**src/rtl/bcd_scan_decoder_if.sv**
```systemverilog
// Load and display bundle of bcd_scan_decoder.
// The master drives the load/clear side; the slave (decoder) drives the display side.
interface bcd_scan_decoder_if #(
   parameter int NUM_DIGITS = 4
);
   logic                    load_valid;
   logic                    load_ready;
   logic [4*NUM_DIGITS-1:0] load_data;
   logic                    err_clr;
   logic [9:0]              dec_out;
   logic [NUM_DIGITS-1:0]   digit_sel;
   logic                    frame_last;
   logic                    invalid_digit;
   logic                    err_sticky;

   modport master (
      output load_valid, load_data, err_clr,
      input  load_ready, dec_out, digit_sel, frame_last, invalid_digit, err_sticky
   );

   modport slave (
      input  load_valid, load_data, err_clr,
      output load_ready, dec_out, digit_sel, frame_last, invalid_digit, err_sticky
   );
endinterface

```
**src/rtl/bcd_scan_decoder.sv**
```systemverilog
// Time-multiplexed BCD-to-one-hot decimal decoder with a double-buffered digit word.
// Each digit is shown for DWELL cycles; non-BCD digits are flagged and latched in err_sticky.
module bcd_scan_decoder #(
   parameter int NUM_DIGITS   = 4,
   parameter int DWELL        = 4,
   parameter bit INVALID_MODE = 1'b0
) (
   input  logic              clk,
   input  logic              rst,
   bcd_scan_decoder_if.slave bus
);
   localparam int                IDX_W    = (NUM_DIGITS > 1) ? $clog2(NUM_DIGITS) : 1;
   localparam int                DW_W     = (DWELL > 1) ? $clog2(DWELL) : 1;
   localparam int                WORD_W   = 4 * NUM_DIGITS;
   localparam logic [IDX_W-1:0]  IDX_LAST = IDX_W'(NUM_DIGITS - 1);
   localparam logic [DW_W-1:0]   DW_LAST  = DW_W'(DWELL - 1);

   typedef enum logic {IDLE, SCAN} state_e;

   state_e            state_q, state_d;
   logic [WORD_W-1:0] active_q, active_d;
   logic [WORD_W-1:0] pending_q, pending_d;
   logic              pending_full_q, pending_full_d;
   logic [IDX_W-1:0]  index_q, index_d;
   logic [DW_W-1:0]   dwell_q, dwell_d;
   logic              err_q, err_d;

   logic       scanning;
   logic       dwell_last;
   logic       frame_last;
   logic       load_fire;
   logic [3:0] cur_digit;
   logic       cur_invalid;

   assign scanning    = (state_q == SCAN);
   assign dwell_last  = (dwell_q == DW_LAST);
   assign frame_last  = scanning && dwell_last && (index_q == IDX_LAST);
   assign load_fire   = bus.load_valid && !pending_full_q;
   assign cur_digit   = active_q[4*int'(index_q) +: 4];
   assign cur_invalid = (cur_digit > 4'd9);

   // State register.
   always_ff @(posedge clk or posedge rst) begin
      if (rst) begin
         state_q        <= IDLE;
         active_q       <= '0;
         pending_q      <= '0;
         pending_full_q <= 1'b0;
         index_q        <= '0;
         dwell_q        <= '0;
         err_q          <= 1'b0;
      end else begin
         // NOTE: non-blocking so every flop samples pre-edge values regardless of statement order.
         state_q        <= state_d;
         active_q       <= active_d;
         pending_q      <= pending_d;
         pending_full_q <= pending_full_d;
         index_q        <= index_d;
         dwell_q        <= dwell_d;
         err_q          <= err_d;
      end
   end

   // Next-state logic.
   always_comb begin
      // NOTE: every target gets a hold default first so no path through this block infers a latch.
      state_d        = state_q;
      active_d       = active_q;
      pending_d      = pending_q;
      pending_full_d = pending_full_q;
      index_d        = index_q;
      dwell_d        = dwell_q;
      err_d          = err_q;

      case (state_q)
         IDLE: begin
            if (load_fire) begin
               state_d  = SCAN;
               active_d = bus.load_data;
               index_d  = '0;
               dwell_d  = '0;
            end
         end
         SCAN: begin
            if (dwell_last) begin
               dwell_d = '0;
               index_d = (index_q == IDX_LAST) ? '0 : index_q + 1'b1;
            end else begin
               dwell_d = dwell_q + 1'b1;
            end
            // The active word only changes on a frame boundary; a load there bypasses pending.
            if (frame_last) begin
               if (pending_full_q) begin
                  active_d       = pending_q;
                  pending_full_d = 1'b0;
               end else if (load_fire) begin
                  active_d = bus.load_data;
               end
            end else if (load_fire) begin
               pending_d      = bus.load_data;
               pending_full_d = 1'b1;
            end
         end
         default: state_d = IDLE;
      endcase

      if (scanning && cur_invalid) begin
         err_d = 1'b1;
      end else if (bus.err_clr) begin
         err_d = 1'b0;
      end
   end

   // Output decode from registered state only.
   always_comb begin
      bus.dec_out       = '0;
      bus.digit_sel     = '0;
      bus.frame_last    = 1'b0;
      bus.invalid_digit = 1'b0;
      if (scanning) begin
         bus.digit_sel     = NUM_DIGITS'(1) << index_q;
         bus.frame_last    = frame_last;
         bus.invalid_digit = cur_invalid;
         if (cur_invalid) begin
            bus.dec_out = INVALID_MODE ? 10'h000 : 10'h3FF;
         end else begin
            bus.dec_out = 10'd1 << cur_digit;
         end
      end
   end

   assign bus.load_ready = !pending_full_q;
   assign bus.err_sticky = err_q;
endmodule

```
**src/flat_wrapper.sv**
```systemverilog
// flat-port wrapper written by rule: the top's interface ports become plain ports
module bcd_scan_decoder_flat 
#(
   parameter int NUM_DIGITS   = 4,
   parameter int DWELL        = 4,
   parameter bit INVALID_MODE = 1'b0
)
  (clk, rst, bus_load_valid, bus_load_data, bus_err_clr, bus_load_ready, bus_dec_out, bus_digit_sel, bus_frame_last, bus_invalid_digit, bus_err_sticky);
  bcd_scan_decoder_if #(.NUM_DIGITS(NUM_DIGITS)) bus_i ();
  input  logic clk;
  input  logic rst;
  input wire logic [$bits(bus_i.load_valid)-1:0] bus_load_valid;
  input wire logic [$bits(bus_i.load_data)-1:0] bus_load_data;
  input wire logic [$bits(bus_i.err_clr)-1:0] bus_err_clr;
  output wire logic [$bits(bus_i.load_ready)-1:0] bus_load_ready;
  output wire logic [$bits(bus_i.dec_out)-1:0] bus_dec_out;
  output wire logic [$bits(bus_i.digit_sel)-1:0] bus_digit_sel;
  output wire logic [$bits(bus_i.frame_last)-1:0] bus_frame_last;
  output wire logic [$bits(bus_i.invalid_digit)-1:0] bus_invalid_digit;
  output wire logic [$bits(bus_i.err_sticky)-1:0] bus_err_sticky;
  assign bus_i.load_valid = bus_load_valid;
  assign bus_i.load_data = bus_load_data;
  assign bus_i.err_clr = bus_err_clr;
  assign bus_load_ready = bus_i.load_ready;
  assign bus_dec_out = bus_i.dec_out;
  assign bus_digit_sel = bus_i.digit_sel;
  assign bus_frame_last = bus_i.frame_last;
  assign bus_invalid_digit = bus_i.invalid_digit;
  assign bus_err_sticky = bus_i.err_sticky;
  bcd_scan_decoder #(.NUM_DIGITS(NUM_DIGITS), .DWELL(DWELL), .INVALID_MODE(INVALID_MODE)) u_core (.clk(clk), .rst(rst), .bus(bus_i));
endmodule
```
**config.mk**
```make
export PLATFORM = asap7
export DESIGN_NAME = bcd_scan_decoder_flat
export DESIGN_NICKNAME = d
export VERILOG_FILES = /design/src/rtl/bcd_scan_decoder_if.sv /design/src/rtl/bcd_scan_decoder.sv /design/src/flat_wrapper.sv
export SDC_FILE = /design/constraint.sdc
export NUM_CORES = 1
export LEC_CHECK = 0
export ABC_AREA = 1
export BUFFER_PORTS_ARGS = -buffer_cell BUFx2_ASAP7_75t_R
export CAP_MARGIN = 10
export CORE_MARGIN = 2
export CORE_UTILIZATION = 58
export CORNER = BC
export DETAILED_ROUTE_END_ITERATION = 16
export GPL_TIMING_DRIVEN = 0
export PLACE_DENSITY = 0.82
export SLEW_MARGIN = 20
export SYNTH_ARGS = -nofsm -noshare
export SYNTH_HDL_FRONTEND = slang
export SYNTH_SLANG_ARGS = --single-unit
export TNS_END_PERCENT = 10
```
**constraint.sdc**
```tcl
# times in ps, capacitances in fF
create_clock -name clk -period 255 [get_ports clk]
set_input_delay 12.75 -clock clk [delete_from_list [all_inputs] [get_ports clk]]
set_output_delay 12.75 -clock clk [all_outputs]
set_load 3 [all_outputs]
```
==> impl_metrics.env, run 1 <==
export IMPL_status="finished, final reports clean"
export IMPL_dp_cells=375
export IMPL_criticalPathCategory="register to primary output"
export IMPL_synthCells=244
export IMPL_fill_cells=309
export IMPL_fp_dieArea_um2=139
export IMPL_multi_input_area_um2=17.6
export IMPL_port_buffers=37
export IMPL_synth_area_leader_cell="DFFASRHQNx1"
export IMPL_io_pins=38
export IMPL_chipWidth_um=11.8
export IMPL_grt_pass1_wl_um=1080
export IMPL_clk_latency_ps=40
export IMPL_cp_start_kind="register"
export IMPL_total_power_mw=0.864
export IMPL_end_kind="primary output"
export IMPL_via_per_inst=5.98
export IMPL_stdcell_count=430
export IMPL_grt_max_degree=40
export IMPL_avgSynthCellArea_um2=0.145
export IMPL_ys_warn_count=1
export IMPL_grt_overflow_total=0
export IMPL_register_area_um2=14.8
export IMPL_h_tree_depth=2
export IMPL_final_layout_size_suffix_gt1_share_pct=36.6
export IMPL_clk_path_buf_depth=2
export IMPL_fin_nets=393
export IMPL_clk_pin_slew_worst_paths_ps=28
export IMPL_grt_pass1_vias=2276
export IMPL_peakVddDrop_uv=4430
export IMPL_fp_dieH_um=11.8
export IMPL_cp_max_fo=10
export IMPL_start_util_pct=60.5
export IMPL_slew_viol_final=0
export IMPL_finalCriticalPeriod_ps=248
export IMPL_dr_total_vias=2572
export IMPL_cts_tree="built"
export IMPL_rows=28
export IMPL_mostFrequentLayoutCells="83 x BUFx2, 46 x NOR2x1, 39 x DFFASRHQNx1, 39 x TIEHIx1, 21 x AOI21x1"
export IMPL_cts_made_buffers=5
export IMPL_min_path_type="input pin to asynchronous set/reset pin"
export IMPL_setup_violations=0
export IMPL_final_common_cell="BUFx2"
export IMPL_cp_arrival_ps=235
export IMPL_slew_headroom_pct=81.7
export IMPL_synth_seq_area_share_pct=41.8
export IMPL_wl_per_cell_um=1.56
export IMPL_hpwlAfterDp_um=498
export IMPL_maxCapViolCount=0
export IMPL_post_route_period_util_pct=97.1
export IMPL_cts_root_buf="BUFx2"
export IMPL_ys_seq_elements=39
export IMPL_total_leakage_power_nw=26.7
export IMPL_synth_area_um2=35.3
export IMPL_tightest_slew_ps=58.4
export IMPL_diodes=0
export IMPL_powerDensity_nw_per_um2=18600
export IMPL_clock_sinks=39
export IMPL_ys_types=23
export IMPL_finalSetupTns_ps=0
export IMPL_globalplace_congestion=0.574
export IMPL_fmax_mhz=4040
export IMPL_drc_errors=0
export IMPL_drt_total_wl_um=670
export IMPL_clock_skew_ps=4.53
export IMPL_antenna_left=0
export IMPL_yosysTopAreaCellShare_pct=41.8
export IMPL_drtPass1Iterations=3
export IMPL_syn_to_final_growth_pct=31.3
export IMPL_coreArea_um2=58.4
export IMPL_synth_area_leaders="DFFASRHQNx1 42%, NOR2x1 11%, AOI21x1 6.9%"
export IMPL_drtIter0Drc=53
export IMPL_critPathRequiredTime_ps=242
export IMPL_hold_viol=0
export IMPL_grt_total_usage_pct=5.87
## Yosys cell counts (all sizes together)
cell       count
AND2           1
AND3           2
AO21          19
AOI21         21
AOI22         16
BUF           16
DFFASRHQN     39
INV           19
NAND2         22
NAND3          2
NOR2          46
OA21          20
OAI21         19
OR3            1
TIEHI          1
## where the power goes
group	switching [mW]	total [mW]	internal (mW)	leakage [nW]
Clock	0.0778	0.184	0.106	0.902
Sequential	0.0522	0.340	0.288	4.81
Combinational	0.182	0.340	0.157	20.9
## layer usage
layer | up-vias | share of wire [%] | global-route usage (%) | routed length, µm
M7 | - | 0 | 0 | 0
M6 | 0 | 0 | 0 | 0
M5 | 0 | 3.0 | 1.60 | 20
M4 | 15 | 9.4 | 2.25 | 63
M3 | 126 | 50 | 11.7 | 334
M2 | 1400 | 38 | 13.0 | 252
M1 | 1031 | - | - | -
## critical path, stage by stage (launching register included)
cell	delay (ps)
DFFASRHQNx1	47
BUFx6f	18
BUFx4f	19
NOR2x1	13
INVx1	9
AOI21x1	11
NOR2x1	20
NAND2x1	19
OA21x2	19
BUFx2	16
## path summary, 6_finish.rpt
check,start,to,slack [ps],depth (start not counted)
worst max-delay path,u_core.index_q[0]$_DFFE_PP0P_,bus_dec_out[9],7,9
worst min-delay path,rst,u_core.pending_q[12]$_DFFE_PP0P_,2,4
worst max register to register,u_core.pending_full_q$_DFFE_PP0P_,u_core.active_q[4]$_DFFE_PP0P_,43,6
worst min register to register,u_core.pending_q[5]$_DFFE_PP0P_,u_core.pending_q[5]$_DFFE_PP0P_,38,1
max in group asynchronous,rst,u_core.active_q[4]$_DFFE_PP0P_,178,6
min in group clk,bus_load_data[15],u_core.pending_q[15]$_DFFE_PP0P_,2,4
## final cells by class
cell class,instances,area share [%]
inverter,19,2.17
tie,39,3.68
clock buffer,8,2.29
sequential,39,31.9
timing repair buffer,83,14.1
tap,56,3.52
multi-input combinational,170,38.0
buffer,16,4.37
## registers in the layout, indices dropped and copies added, names as in the netlist
name                   count
u_core.bus.err_sticky      1
u_core.pending_q          16
u_core.pending_full_q      1
u_core.index_q             2
u_core.active_q           16
u_core.dwell_q             2
u_core.scanning            1
## kinds of logic after synthesis
logic type             synth area share, %
AO/OA/AOI/OAI                         30.3
AND/OR/NAND/NOR                       19.2
flip-flops                            41.8
buffers and inverters                 8.54
other                                0.124
## stage by stage
step,util [%],worst slack [ps],instance area (µm²),hold WS (ps)
after floorplan,-,55.2,37.0,8.41
after global placement,70.8,44.3,41.3,20.8
after detailed placement,70.8,42.3,41.3,21.1
after CTS,77.3,2.65,45.1,1.31
after global routing,79.5,-0.789,46.4,0.566
final,79.5,7.35,46.4,1.64
## what timing repair did
action | CTS | global route
setup buffers | 2 | 6
gates cloned | 0 | 1
endpoints found under the hold margin | 20 | 6
hold buffers | 34 | 2
pin swaps | 2 | 3
gates resized for setup | 1 | 3
setup endpoints to repair | 7 | 10
No activity file was read; power rests on OpenSTA's default activity.
==> run 2: changes to the inputs <==
- REMOVE_ABC_BUFFERS: unset -> 1
==> impl_metrics.env, run 2 (synthesized netlist as in run 1, its figures left out) <==
export IMPL_status="finished, final reports clean"
export IMPL_grt_total_usage_pct=6.06
export IMPL_peakVddDrop_uv=4450
export IMPL_dr_total_vias=2544
export IMPL_multi_input_area_um2=17.6
export IMPL_fin_util_pct=76.8
export IMPL_cp_arrival_ps=271
export IMPL_post_route_period_util_pct=96.2
export IMPL_clock_skew_ps=3.58
export IMPL_reg2reg_slack_ps=10
export IMPL_fp_dieArea_um2=139
export IMPL_cts_root_buf="BUFx2"
export IMPL_grt_max_degree=40
export IMPL_cts_made_buffers=5
export IMPL_final_common_cell="BUFx2"
export IMPL_setup_violations=0
export IMPL_reg_largest_list="u_core.active_q (16), u_core.pending_q (16)"
export IMPL_switching_share_pct=37.6
export IMPL_criticalPathCategory="register to register"
export IMPL_io_pins=38
export IMPL_grt_overflow_total=0
export IMPL_finalSetupTns_ps=0
export IMPL_finalCriticalPeriod_ps=245
export IMPL_chipWidth_um=11.8
export IMPL_fmax_mhz=4080
export IMPL_start_util_pct=60.5
export IMPL_rr_startpoint="u_core.index_q[0]$_DFFE_PP0P_"
export IMPL_clk_pin_slew_worst_paths_ps=27
export IMPL_cp_startpoint="u_core.index_q[0]$_DFFE_PP0P_"
export IMPL_hpwlAfterDp_um=463
export IMPL_internal_power_mw=0.506
export IMPL_h_tree_depth=2
export IMPL_final_layout_size_suffix_gt1_share_pct=35.4
export IMPL_cp_start_kind="register"
export IMPL_cp_max_fo=20
export IMPL_mostFrequentLayoutCells="79 x BUFx2, 46 x NOR2x1, 39 x DFFASRHQNx1, 39 x TIEHIx1, 21 x AOI21x1"
export IMPL_seq_power_share_pct=42.0
export IMPL_clk_path_buf_depth=2
export IMPL_maxCapViolCount=0
export IMPL_hold_depth=3
export IMPL_dp_cells=359
export IMPL_stdcell_count=418
export IMPL_clk_latency_ps=39
export IMPL_slew_viol_final=0
export IMPL_endpoint="u_core.pending_q[13]$_DFFE_PP0P_"
export IMPL_pwr_share_comb_pct=39.6
export IMPL_antenna_left=0
export IMPL_clock_sinks=39
export IMPL_fp_dieH_um=11.8
export IMPL_diodes=0
export IMPL_drc_errors=0
export IMPL_register_area_um2=14.8
export IMPL_port_buffers=37
export IMPL_reg2reg_to="u_core.pending_q[13]$_DFFE_PP0P_"
export IMPL_end_kind="register"
export IMPL_powerDensity_nw_per_um2=18100
export IMPL_tightest_slew_ps=98.8
export IMPL_drtIter0Drc=74
export IMPL_wl_per_cell_um=1.60
export IMPL_cts_tree="built"
export IMPL_coreArea_um2=58.4
export IMPL_rows=28
export IMPL_syn_to_final_growth_pct=26.9
export IMPL_pwr_share_clk_pct=18.4
export IMPL_globalplace_congestion=0.555
export IMPL_fin_nets=381
export IMPL_total_leakage_power_nw=24.4
export IMPL_via_per_inst=6.09
export IMPL_grt_pass1_vias=2355
export IMPL_slew_headroom_pct=69.1
export IMPL_min_path_type="input pin to register"
export IMPL_drt_total_wl_um=667
export IMPL_hold_viol=0
export IMPL_switchingPower_mw=0.305
export IMPL_drtPass1Iterations=4
export IMPL_fill_cells=319
export IMPL_critPathRequiredTime_ps=281
export IMPL_ff2ff_path_depth=7
export IMPL_grt_pass1_wl_um=1100
==> run 2: changes by cell type in the layout (fill, tap and decap cells not counted), sizes merged <==
| cell | delta |
|---|---|
| NAND2 | -1 |
| INV | +1 |
| BUF | -12 |
==> run 2: metal layers <==
layer	GRT usage, %	routed length, µm
M2	13.1	234
M3	12.4	340
M4	2.11	67
M5	1.87	24
M6	0	0
M7	0	0
==> run 2: layout make-up <==
cell class              count  area share (%)
repair buffers             88            16.2
inverters                  19            2.24
well taps                  56            3.64
clock buffers               7            1.72
multi-input cells         169            39.3
tie cells                  39            3.80
flip-flops and latches     39            33.0
clock inverters             1           0.162
==> run 2: worst min-delay path by stage <==
stage | to | start | slack, ps
2_1_floorplan | u_core.bus.err_sticky$_DFFE_PP0P_ | bus_err_clr | 8
3_3_place_gp | u_core.bus.err_sticky$_DFFE_PP0P_ | bus_err_clr | 21
3_5_place_dp | u_core.bus.err_sticky$_DFFE_PP0P_ | bus_err_clr | 21
4_1_cts | u_core.pending_q[8]$_DFFE_PP0P_ | bus_load_data[8] | 0.4
5_1_grt | u_core.scanning$_DFF_PP0_ | bus_load_valid | 5
6_report | u_core.scanning$_DFF_PP0_ | bus_load_valid | 7
==> run 2: what timing repair did <==
item                                   4_1_cts  5_1_grt
setup endpoints to repair                   45        8
endpoints found under the hold margin       20       10
pin swaps                                    0        2
setup buffers                               10        2
gates resized for setup                      3        1
hold buffers                                34        3
==> run 2: power by group through the flow <==
stage | sequential [mW] | clock, mW | combinational [mW]
4_1_cts | 0.342 | 0.151 | 0.311
3_5_place_dp | 0.349 | 0 | 0.297
3_3_place_gp | 0.347 | 0 | 0.293
6_report | 0.341 | 0.149 | 0.321
2_1_floorplan | 0.343 | 0 | 0.235
5_1_grt | 0.344 | 0.157 | 0.339
==> run 2: worst max-delay path, stage by stage, from the launching register on <==
cell	delay, ps
DFFASRHQNx1	46
BUFx6f	18
INVx5	14
NAND2x2	13
OA21x2	48
NAND2x2	47
NAND2x1	19
OA21x2	18
==> run 2: through the flow <==
stage          setup WS (ps)  total power [mW]  cell area, µm²  hold slack (ps)
2_1_floorplan          -40.2             0.577            35.0             8.41
3_3_place_gp           -75.8             0.640            39.3             20.8
3_5_place_dp           -77.7             0.646            39.3             21.0
4_1_cts                0.168             0.803            44.0            0.424
5_1_grt               -0.630             0.841            44.9             5.36
6_report                9.67             0.810            44.9             6.60
